**config.mk**
```make
export PLATFORM = asap7
export DESIGN_NAME = my_counter_4bit
export DESIGN_NICKNAME = d
export VERILOG_FILES = /design/src/rtl/mycounter_pkg.sv /design/src/rtl/mycounter_next.sv /design/src/rtl/my_counter_4bit.sv
export SDC_FILE = /design/constraint.sdc
export NUM_CORES = 1
export LEC_CHECK = 0
export ABC_AREA = 1
export BUFFER_PORTS_ARGS = -buffer_cell BUFx2_ASAP7_75t_R
export CORE_AREA = 1 1 5.1 5.3
export CORNER = TC
export DETAILED_ROUTE_END_ITERATION = 6
export DIE_AREA = 0 0 6.1 6.3
export SLEW_MARGIN = 5
export SYNTH_ARGS = -nofsm -noshare
export SYNTH_HDL_FRONTEND = slang
export SYNTH_SLANG_ARGS = --single-unit
export TNS_END_PERCENT = 20
```
**constraint.sdc**
```tcl
# times in ps, capacitances in fF
create_clock -name CLK -period 305 [get_ports CLK]
set_input_delay 30.5 -clock CLK [delete_from_list [all_inputs] [get_ports CLK]]
set_output_delay 30.5 -clock CLK [all_outputs]
set_load 3 [all_outputs]
```
**src/rtl/mycounter_pkg.sv**
```systemverilog
// Shared defaults and types for the modulo counter family.
package mycounter_pkg;

  localparam int unsigned MYCOUNTER_DEF_WIDTH = 4;
  localparam int unsigned MYCOUNTER_DEF_RESET = 0;

  typedef logic [MYCOUNTER_DEF_WIDTH-1:0] count_t;

endpackage

```
**src/rtl/mycounter_next.sv**
```systemverilog
// Combinational next-state logic for the modulo counter: next count and next terminal flag.
module mycounter_next
  import mycounter_pkg::*;
#(
  parameter int unsigned WIDTH   = MYCOUNTER_DEF_WIDTH,
  parameter int unsigned MAX_VAL = (2 ** WIDTH) - 1
) (
  input  logic [WIDTH-1:0] count,
  input  logic             load,
  input  logic [WIDTH-1:0] load_val,
  output logic [WIDTH-1:0] next_count,
  output logic             next_tc
);

  localparam logic [WIDTH-1:0] MAX_C = WIDTH'(MAX_VAL);
  localparam logic [WIDTH-1:0] ONE_C = WIDTH'(1);

  // Terminal and out-of-range counts both fall through to the zero default.
  always_comb begin
    next_count = '0;
    if (load) begin
      next_count = load_val;
    end else if (count < MAX_C) begin
      next_count = count + ONE_C;
    end
    next_tc = (next_count == MAX_C);
  end

endmodule

```
**src/rtl/my_counter_4bit.sv**
```systemverilog
// Free-running modulo counter with registered terminal-count flag for cascading.
// Define MYCOUNTER_LOAD_EN to add the LOAD/LOAD_VAL synchronous parallel load.
module my_counter_4bit
  import mycounter_pkg::*;
#(
  parameter int unsigned WIDTH     = MYCOUNTER_DEF_WIDTH,
  parameter int unsigned MAX_VAL   = (2 ** WIDTH) - 1,
  parameter int unsigned RESET_VAL = MYCOUNTER_DEF_RESET
) (
  input  logic             CLK,
  input  logic             RST,
`ifdef MYCOUNTER_LOAD_EN
  input  logic             LOAD,
  input  logic [WIDTH-1:0] LOAD_VAL,
`endif
  output logic [WIDTH-1:0] out,
  output logic             TC
);

  localparam logic [WIDTH-1:0] MAX_C   = WIDTH'(MAX_VAL);
  localparam logic [WIDTH-1:0] RESET_C = WIDTH'(RESET_VAL);

  logic             load;
  logic [WIDTH-1:0] load_val;
  logic [WIDTH-1:0] next_count;
  logic             next_tc;

`ifdef MYCOUNTER_LOAD_EN
  assign load     = LOAD;
  assign load_val = LOAD_VAL;
`else
  assign load     = 1'b0;
  assign load_val = '0;
`endif

  mycounter_next #(
    .WIDTH   (WIDTH),
    .MAX_VAL (MAX_VAL)
  ) u_next (
    .count      (out),
    .load       (load),
    .load_val   (load_val),
    .next_count (next_count),
    .next_tc    (next_tc)
  );

  // TC is registered from the next value so it always equals (out == MAX_VAL).
  always_ff @(posedge CLK) begin
    if (RST) begin
      out <= RESET_C;
      TC  <= (RESET_C == MAX_C);
    end else begin
      out <= next_count;
      TC  <= next_tc;
    end
  end

endmodule

```
* Word-level counts from Yosys, hierarchy flattened
Index checks and enable logic that the tools add are counted.
** Cells by class
- Divide/modulo/power cells :: 0
- Muxes and demuxes :: 1
- $mul :: 0
- $add $sub $neg :: 1
- Reductions and logical operators :: 0
- Shift-type cells :: 0
- Equality and inequality tests :: 1
- Magnitude comparators :: 1
- Bitwise gates (word level) :: 0
** Operators by type and width (count)
- adder 4 x 1 -> 4 bit (second input constant) :: 1
- equality test 4 bit (second input constant) :: 1
- < comparator 4 bit (second input constant) :: 1
- two-way mux 4 bit :: 1
** Storage, ports and cells
- Logic and storage cells :: 6
- Latch bits :: 0
- Output and inout port bits :: 5
- Memory bits (read-only) :: 0
- Bits in writable memories :: 0
- Input port bits :: 2
- Bits in registers :: 5
- Memories :: 0

* Longest topological paths before layout
Gate-level depths: netlist (run 1).
- Word-level depth :: 3
- Mapped depth :: 4
- Depth with buffers taken out :: 4

* By module
Synthesis (run 1) repeated with hierarchy kept, for this count alone.
** Unflattened totals
- Cell total of the unflattened synthesis :: 52
- Area, all modules :: 5.905 um^2
** Modules (own cells, without submodules)
- mycounter_next :: cells each 30, sequential area each 0.000 um^2, times used 1, area each 2.974 um^2
- my_counter_4bit :: cells each 22, sequential area each 1.458 um^2, times used 1, area each 2.931 um^2

* Worst setup path after synthesis (run 1)
OpenSTA, ideal clock, no wires.
- Path kind :: flip-flop to flip-flop
- Start :: register out[0]
- End :: register out[1]
- Setup slack :: 153.8 ps
- Cell stages (with the launch flop) :: 4
- Data required time :: 284.9 ps
- Path buffers :: 0
- Arrival time :: 131.0 ps
- Period minus slack after synthesis :: 151.2 ps
- Setup time :: 20.1 ps
- Path through :: DFFHQNx1 INVx5 NAND2x2 AND3x2
** On the way
- Longest elaborated chain between the ends :: 2
- Elaborated cells between the ends (all ways) :: 3
- Classes of those cells :: add/sub (1); order compare (1); mux (1)
** RTL lines
- start, declared :: line my_counter_4bit.sv:16 : output logic [WIDTH-1:0] out,
- start signal, assigned :: line my_counter_4bit.sv:53 : out <= next_count;
- adder 4 x 1 -> 4 bit or < comparator 4 bit (tied branches) :: line mycounter_next.sv:24, mycounter_next.sv:23
- two-way mux 4 bit (*) :: line mycounter_next.sv:23 : end else if (count < MAX_C) begin
Every way passes the cells marked *; elsewhere a longest branch is shown, timed or not.
A chain may end at the register's enable or synchronous reset.

* Worst setup path in the final report (run 1)
- Start :: register out[0]
- End :: output out[0]
No word-level cell between the ends.

==> results of run 1 <==
cells in the final DEF, fill, tap and decap left out:
cell,count
AND3x2,1
INVx3,1
AOI21x1,2
BUFx2,10
OAI21x1,1
AO21x1,1
NAND2x2,1
INVx1,5
NAND2x1,2
NOR2x2,2
INVx5,1
NOR2x1,2
DFFHQNx1,5
AND3x4,1
through the flow:
stage / hold slack, ps / instances
after floorplan: 25.2 / 25
after global placement: 49.7 / 61
after detailed placement: 49.3 / 61
after CTS: 9.06 / 65
after global routing: 8.68 / 65
final: 9.42 / 65
layout make-up:
cell class                      count  area [um2]  area share (%)
Inverter                            7       0.394            7.89
Sequential cell                     5        1.46            29.2
Clock buffer                        4       0.292            5.85
Timing Repair Buffer                6       0.437            8.77
Tap cell                           30       0.875            17.5
Multi-Input combinational cell     13        1.53            30.7
worst paths after layout:
check	startpoint	to	slack (ps)	cells past startpoint
worst max-delay path	out[0]	out[0]	121	2
worst min-delay path	RST	out[2]	9	2
worst max register to register	out[0]	out[1]	160	3
worst min register to register	out[3]	out[3]	74	3
critical path, stage by stage, from the launching register on:
cell	delay [ps]
DFFHQNx1	71
INVx5	19
BUFx2	27
flip-flops by register name (all words and copies together), names as in the netlist:
name  flops
out       4
TC        1
metal layers:
metal	part of all wire, %	routed length, um	up-vias
M1	-	-	93
M2	46	22	112
M3	29	14	12
M4	15	7	5
M5	10	5	0
M6	0	0	0
M7	0	0	-
logic make-up (layout without fill, tap and decap cells):
logic type,after synthesis,in the layout,synth area share (%)
AND/OR/NAND/NOR,9,9,32.3
flip-flops,5,5,43.1
AO/OA/AOI/OAI,4,4,12.9
buffers and inverters,7,17,11.6
where the power goes:
| group | internal, mW | switching, mW | total [mW] |
|---|---|---|---|
| Combinational | 0.00232 | 0.00385 | 0.00617 |
| Sequential | 0.0206 | 0.00135 | 0.0219 |
| Clock | 0.0131 | 0.00802 | 0.0211 |
==> key figures, run 1 <==
Clock network
  • Post-CTS Resized: 0
  • Clk root buf: BUFx2
  • Clock Pin Slew Worst Setup and Hold Paths: 13 ps
  • Worst-Skew Late Latency: 36 ps
  • Clock Path Buffers: 2
  • H-tree levels: 1
  • Clock sinks: 5
  • Post-CTS Setup Bufs: 0
  • Hold buffers post-CTS: 0
  • CTS Buf Count: 3
  • CTS tree: done

Power and ir drop
  • Pwr/cell area: 9870 mW/mm2
  • Peak VDD IR: 1.61 mV
  • Leak: 3.76 nW
  • Power Total: 0.0492 mW

Detailed routing
  • Via/cell ratio: 3.42
  • Drt pass-1 iters: 1
  • Wire per inst: 0.738 um
  • Vias after detailed routing: 222
  • DRT iter0 DRCs: 0
  • Final wirelength: 48 um
  • Routed Antenna Nets: 0
  • Drc violations: 0

Place
  • Gpl congestion: 0.467
  • I/O Buffers: 6
  • Placed instance area: 4.69 um2
  • Place WS: 154 ps
  • DP Wirelength: 40.4 um

Timing
  • Setup TNS: 0 ps
  • Fin crit share: 60.3%
  • Final WS setup: 121 ps
  • Worst Skew: 1.56 ps
  • Max-slew violation count: 0
  • Final worst path period need: 184 ps
  • Fmax: 5.44 GHz
  • RSZ-0062 raised after global routing: no
  • Rel. slew slack: 81.9%
  • Slew @ Worst Pin: 57.9 ps
  • Final hold vios: 0
  • Final setup fails: 0

Finish
  • Final instance area: 4.99 um2
  • Nets@finish: 38
  • Share of layout cells above drive strength 1: 48.6%
  • ANT cells: 0
  • Utilization after layout: 30.4%
  • Filler instances: 96
  • Area grow syn2layout: 47.4%

Setup path
  • Crit path kind: flop to output port
  • WP data arrival: 153 ps
  • Data required time at the worst endpoint: 275 ps
  • Crit path launch type: flop
  • Critical path peak fanout: 4
  • Crit path capture type: output port

Floorplanning
  • Die area: 38.4 um2
  • Initial Util: 20.6%
  • Top Ports: 7
  • Row count: 15
  • Placeable Area: 16.4 um2
  • Die X: 6.10 um
  • Die Ht: 6.30 um

GRT
  • Remaining Overflow, GRT: 0
  • GRT Overall Usage: 2.11%
  • M4 Usage GRT: 2.06%
  • M3 Use GR: 2.12%
  • GR Layer Usage M2: 4.09%
  • First-pass GRT wire length: 86 um
  • Most Crowded Layer GR: M2
  • Largest net degree at the start of global routing: 5
  • Vias in the first global route: 225

Synthesis
  • Async set-reset flop share out of synthesis: 0%
  • Post-Syn Area: 3.38 um2
  • Synth top area share: 43.1%
  • Synth area leaders: DFFHQNx1 43%, NOR2x2 8.6%, AOI21x1 6.9%
  • Top post-synthesis cells by count: 5 x DFFHQNx1, 5 x INVx1
  • Most used DFF post-synth: DFFHQNx1
  • YS warnings: 1
  • Gate Count Post-Synth: 25
  • Syn Area/Cell: 0.135 um2
  • Synth unique cells: 13
  • Register area share after synthesis: 43.1%
  • Yosys reg bits: 5
  • Yosys top cell by area: DFFHQNx1
  • Syn_nets: 27

Hold path
  • HP Class: input pin to flop

Run
  • Max-Cap Viols: 0

Run status
  • Outcome: completed
(Power assumes the default switching activity.)
==> inputs of run 2 (changes only) <==
==> constraint.sdc (replaced) <==
# times in ps, capacitances in fF
create_clock -name CLK -period 163 [get_ports CLK]
set_input_delay 16.3 -clock CLK [delete_from_list [all_inputs] [get_ports CLK]]
set_output_delay 16.3 -clock CLK [all_outputs]
set_load 3 [all_outputs]
==> run 2 against run 1 <==
Cell count up 6.2%. Sequential power increased by 84%. Worst hold slack improved by 2.0 ps. Via count increased by 8.1%. Clock skew decreased by 0.13 ps. Core utilization rose by 2.8 points. Count of clock-buffer cells in the layout unchanged. Global-route usage decreased by 0.15 points. First-iteration DRC count did not move. Critical endpoint unchanged. Flip-flop and latch count unchanged. Non-clock buffer count is 4 higher. Largest cell class unchanged.
==> key figures, run 2 (same netlist as run 1, synthesis figures left out) <==
Setup path
  • Crit path launch type: flop
  • Crit path capture type: output port
  • Crit-path slowest cell: DFFHQNx1
  • R2r setup slk: 12 ps (-148 ps)
  • WP data arrival: 142 ps (-11 ps)
  • Data required time at the worst endpoint: 147 ps (-128 ps)
  • Crit path kind: flop to output port
  • Max incr delay on CP: 65 ps (-6 ps)
  • Critical path peak fanout: 4 (unchanged)
  • CP cell instances: INVx5, BUFx4f

Detailed routing
  • Routed Antenna Nets: 0 (unchanged)
  • DRT iter0 DRCs: 0 (unchanged)
  • Via/cell ratio: 3.48 (+1.8%)
  • Drt pass-1 iters: 1 (unchanged)
  • Drc violations: 0 (unchanged)
  • Wire per inst: 0.797 um (+7.9%)
  • Final wirelength: 55 um (+15%)
  • Vias after detailed routing: 240 (+8.1%)

Finish
  • Max FFs per register: 4 (unchanged)
  • Fin cells: 69 (+6.2%)
  • Area grow syn2layout: 60.8%
  • ANT cells: 0 (unchanged)
  • Multi-input gate area: 1.53 um2 (unchanged)
  • Reg with most FFs: out
  • Commonest non-fill, non-tap cell in the layout: BUFx2
  • Most frequent cells in the layout: 8 x BUFx2, 5 x DFFHQNx1, 4 x INVx1, 4 x BUFx3
  • Filler instances: 91 (-5.2%)
  • Reg area: 1.46 um2 (unchanged)
  • Nets@finish: 42 (+11%)
  • Biggest regs: out x4, TC x1
  • Share of layout cells above drive strength 1: 56.4% (+7.8 points)

Floorplanning
  • Placeable Area: 16.4 um2 (unchanged)
  • Initial Util: 20.6% (unchanged)
  • Die Ht: 6.30 um (unchanged)
  • Row count: 15 (unchanged)
  • Die area: 38.4 um2 (unchanged)
  • Die X: 6.10 um (unchanged)
  • Top Ports: 7 (unchanged)

GRT
  • GRT Overall Usage: 1.96% (-0.15 points)
  • Remaining Overflow, GRT: 0 (unchanged)
  • First-pass GRT wire length: 87 um (+1.2%)
  • Vias in the first global route: 234 (+4.0%)
  • Largest net degree at the start of global routing: 5 (unchanged)

Clock network
  • Clk root buf: BUFx2
  • Worst-Skew Late Latency: 35 ps (about the same)
  • CTS tree: done
  • Clock Pin Slew Worst Setup and Hold Paths: 12 ps (about the same)
  • H-tree levels: 1 (unchanged)
  • Clock Path Buffers: 2 (unchanged)
  • Clock sinks: 5 (unchanged)
  • CTS Buf Count: 3 (unchanged)

Timing
  • Final setup fails: 0 (unchanged)
  • Slew @ Worst Pin: 45.1 ps (-12.8 ps)
  • Setup TNS: 0 ps (unchanged)
  • Worst hold slack: 11.5 ps (+2.04 ps)
  • Fin crit share: 97.1%
  • Fmax: 6.32 GHz
  • Final worst path period need: 158 ps
  • RSZ-0062 raised after global routing: no
  • Final hold vios: 0 (unchanged)
  • Max-slew violation count: 0 (unchanged)
  • Worst Skew: 1.43 ps (-0.134 ps)
  • Rel. slew slack: 85.9% (+4.0 points)

Power and ir drop
  • Power Total: 0.0957 mW (+94%)
  • Leak: 4.53 nW (+20%)
  • Pwr/cell area: 17600 mW/mm2 (+78%)
  • Peak VDD IR: 3.95 mV (+150%)

Hold path
  • HP Class: input pin to flop

Place
  • Placed Cells: 61 (unchanged)
  • DP Wirelength: 40.9 um (+1.2%)
  • Gpl congestion: 0.467 (-0.19%)
  • I/O Buffers: 6 (unchanged)

Run status
  • Outcome: completed

Run
  • Max-Cap Viols: 0 (unchanged)
-- run 2: cell count changes in the layout (fill, tap and decap cells not counted) --
cell	previous run	this run
INVx1	5	4
BUFx4f	0	2
BUFx2	10	8
BUFx3	0	4
INVx2	0	1
-- run 2: repair_timing --
| action | in CTS | in global routing |
|---|---|---|
| endpoints found under the setup margin | 3 | 3 |
| hold buffers | 1 | 0 |
| setup buffers | 1 | 2 |
| gates resized for setup | 3 | 3 |
| gates cloned | 0 | 0 |
| endpoints found under the hold margin | 2 | 0 |
-- run 2: through the flow --
step	instance area [um2]	worst slack, ps	utilization (%)
3_3_place_gp	4.69	13.2	28.6
6_report	5.44	4.66	33.2
3_5_place_dp	4.69	12.8	28.6
4_1_cts	5.21	-1.76	31.7
2_1_floorplan	3.38	11.8	-
5_1_grt	5.44	0.538	33.2
-- run 2: final timing paths --
check               from     end  depth (start not counted)
setup reg to reg  out[0]  out[3]                          4
hold / removal       RST  out[2]                          3
hold reg to reg   out[0]  out[0]                          2
setup / recovery  out[0]  out[0]                          2
-- run 2: final cells by class --
class / count / area share, %
well taps: 30 / 16.1
flip-flops and latches: 5 / 26.8
repair buffers: 10 / 16.1
inverters: 7 / 7.51
multi-input cells: 13 / 28.2
clock buffers: 4 / 5.36
-- run 2: worst max-delay path: cells and delay by family, from the launching register on --
kind | cells | cell delay (ps)
buf+inv | 2 | 41
flops | 1 | 65
-- run 2: report_power, final --
group | internal, mW | switching, mW
registers | 0.0385 | 0.00192
clock network | 0.0245 | 0.0147
logic | 0.00726 | 0.00881
total | 0.0703 | 0.0254
-- run 2: per-layer routing --
metal  vias to the layer above  global-route usage (%)  wire length (um)
M3                          14                    2.85                21
M6                           0                       0                 0
M2                         122                    3.58                21
M1                         101                       -                 -
M7                           -                       0                 0
M5                           0                   0.871                 1
M4                           3                    2.75                10
==> inputs of run 3 (changes only) <==
==> constraint.sdc (replaced) <==
# times in ps, capacitances in fF
create_clock -name CLK -period 170 [get_ports CLK]
set_input_delay 17 -clock CLK [delete_from_list [all_inputs] [get_ports CLK]]
set_output_delay 17 -clock CLK [all_outputs]
set_load 3 [all_outputs]
==> run 3 against run 2 <==
Power is 5.6% lower. Largest power group unchanged. Sequential share of layout area rose by 0.97 points. Setup slack better by 0.46 ps. Sequential power shrank 4%. Via count shrank 1.7%. Cell count shrank 1.4%. Non-clock buffer count fell by 1. Clock power decreased by 4%.
==> key figures, run 3 (same netlist as run 1, synthesis figures left out) <==
Run status
  • Outcome: completed

GRT
  • GRT Overall Usage: 1.94% (-0.020 points)
  • Vias in the first global route: 229 (-2.1%)
  • First-pass GRT wire length: 87 um (unchanged)
  • Remaining Overflow, GRT: 0 (unchanged)
  • Largest net degree at the start of global routing: 5 (unchanged)

Finish
  • Share of layout cells above drive strength 1: 52.6% (-3.8 points)
  • Biggest regs: out x4, TC x1
  • Area grow syn2layout: 55.2%
  • Reg with most FFs: out
  • Final instance area: 5.25 um2 (-3.5%)
  • Multi-input gate area: 1.53 um2 (unchanged)
  • ANT cells: 0 (unchanged)
  • Filler instances: 88 (-3.3%)
  • Reg area: 1.46 um2 (unchanged)
  • Nets@finish: 41 (-2.4%)
  • Max FFs per register: 4 (unchanged)
  • Commonest non-fill, non-tap cell in the layout: BUFx2
  • Most frequent cells in the layout: 10 x BUFx2, 5 x DFFHQNx1, 5 x INVx1

Power and ir drop
  • Peak VDD IR: 3.76 mV (-4.9%)
  • Power Total: 0.0903 mW (-5.6%)
  • Leak: 4.14 nW (-8.6%)
  • Pwr/cell area: 17200 mW/mm2 (-2.2%)

Detailed routing
  • Drc violations: 0 (unchanged)
  • Routed length on M3: 19 um (-9.5%)
  • Via/cell ratio: 3.47 (-0.22%)
  • Vias after detailed routing: 236 (-1.7%)
  • Routed Antenna Nets: 0 (unchanged)
  • Drt pass-1 iters: 1 (unchanged)
  • DRT iter0 DRCs: 0 (unchanged)
  • M4 wire length: 10 um (unchanged)
  • Final wirelength: 51 um (-7.3%)
  • Wire per inst: 0.750 um (-5.9%)
  • Wl on M2: 19 um (-9.5%)

Setup path
  • Crit-path slowest cell: DFFHQNx1
  • WP data arrival: 148 ps (+6 ps)
  • CP cell instances: INVx1, BUFx3
  • Crit path kind: flop to output port
  • CP bufs+invs: 2 (unchanged)
  • End of the worst register-to-register path: out[3]
  • Max incr delay on CP: 64 ps (about the same)
  • Crit path launch type: flop
  • Crit path capture type: output port
  • Depth of the most critical reg-to-reg path: 4 (unchanged)
  • Data required time at the worst endpoint: 153 ps (+6 ps)
  • Critical path peak fanout: 4 (unchanged)
  • Worst r2r src: out[0]
  • Critical path's top delay family: flip-flops
  • R2r setup slk: 18 ps (+7 ps)

Place
  • Gpl congestion: 0.467 (+0.11%)
  • DP Wirelength: 40.6 um (-0.73%)
  • I/O Buffers: 6 (unchanged)
  • Placed instance area: 4.69 um2 (unchanged)

Floorplanning
  • Top Ports: 7 (unchanged)
  • Die area: 38.4 um2 (unchanged)
  • Die X: 6.10 um (unchanged)
  • Initial Util: 20.6% (unchanged)
  • Row count: 15 (unchanged)
  • Placeable Area: 16.4 um2 (unchanged)
  • Die Ht: 6.30 um (unchanged)

Clock network
  • H-tree levels: 1 (unchanged)
  • Clock Path Buffers: 2 (unchanged)
  • CTS Buf Count: 3 (unchanged)
  • CTS tree: done
  • Clk root buf: BUFx2
  • Clock sinks: 5 (unchanged)
  • Clock Pin Slew Worst Setup and Hold Paths: 12 ps (about the same)
  • Worst-Skew Late Latency: 35 ps (about the same)

Hold path
  • WHS Endpoint: out[2]
  • Hold Crit Start: RST
  • Worst Hold Depth: 3 (unchanged)
  • HP Class: input pin to flop

Timing
  • Max-slew violation count: 0 (unchanged)
  • Final setup fails: 0 (unchanged)
  • Worst Skew: 1.57 ps (+0.140 ps)
  • RSZ-0062 raised after global routing: yes
  • Worst hold slack: 12.4 ps (+0.891 ps)
  • Final hold vios: 0 (unchanged)
  • Final worst path period need: 165 ps
  • Fin crit share: 97.0%
  • Slew @ Worst Pin: 44.7 ps (-0.439 ps)
  • Rel. slew slack: 86.0% (+0.14 points)
  • Fmax: 6.06 GHz

Run
  • Max-Cap Viols: 0 (unchanged)
-- run 3: changes by cell type in the layout (fill, tap and decap cells not counted), sizes merged --
cell  delta
BUF      -1
-- run 3: metrics by stage --
stage	worst slack [ps]	setup TNS, ps	std cells	util (%)
floorplan	18.8	0	25	-
global placement	20.2	0	61	28.6
global route	-0.638	-0.638	68	32.0
CTS	1.74	0	67	31.4
finish	5.12	0	68	32.0
detailed placement	19.7	0	61	28.6
-- run 3: worst max-delay path by stage --
stage                     cells past startpoint   start  slack [ps]     end
after global routing                          2  out[2]        -0.6  out[2]
after global placement                        3  out[0]          20  out[1]
after floorplan                               3  out[0]          19  out[1]
after detailed placement                      3  out[0]          20  out[1]
final                                         2  out[2]           5  out[2]
after CTS                                     2  out[1]           2  out[1]
-- run 3: area by class of cell --
class | instances | area share (%)
multi-input cells | 13 | 29.2
flip-flops and latches | 5 | 27.8
well taps | 30 | 16.7
repair buffers | 9 | 13.3
inverters | 7 | 7.50
clock buffers | 4 | 5.56
-- run 3: what timing repair did --
action	in CTS	in global routing
setup endpoints to repair	1	2
setup buffers	1	1
hold endpoints to repair	2	0
hold buffers	1	0
gates resized for setup	0	1
pin swaps	0	0
-- run 3: routing by layer --
| layer | global-route usage, % | up-vias | part of all wire (%) |
|---|---|---|---|
| M7 | 0 | - | 0 |
| M6 | 0 | 0 | 0 |
| M5 | 0.871 | 0 | 2.0 |
| M4 | 2.75 | 3 | 20 |
| M3 | 2.85 | 12 | 37 |
| M2 | 3.48 | 122 | 37 |
| M1 | - | 99 | - |
-- run 3: worst reg2reg max path: cells and delay by family (launching register included) --
family                 cells  stage delay [ps]
and+or+nand+nor            2               30
AOI/OAI and AO/OA          1               16
buffers and inverters      1               30
DFF                        1               65
-- run 3: where the power goes --
part | internal, mW | leakage, nW | switching [mW]
clock | 0.0235 | 0.273 | 0.0142
combinational | 0.00582 | 2.75 | 0.00806
sequential | 0.0369 | 1.12 | 0.00181
total | 0.0662 | 4.14 | 0.0241
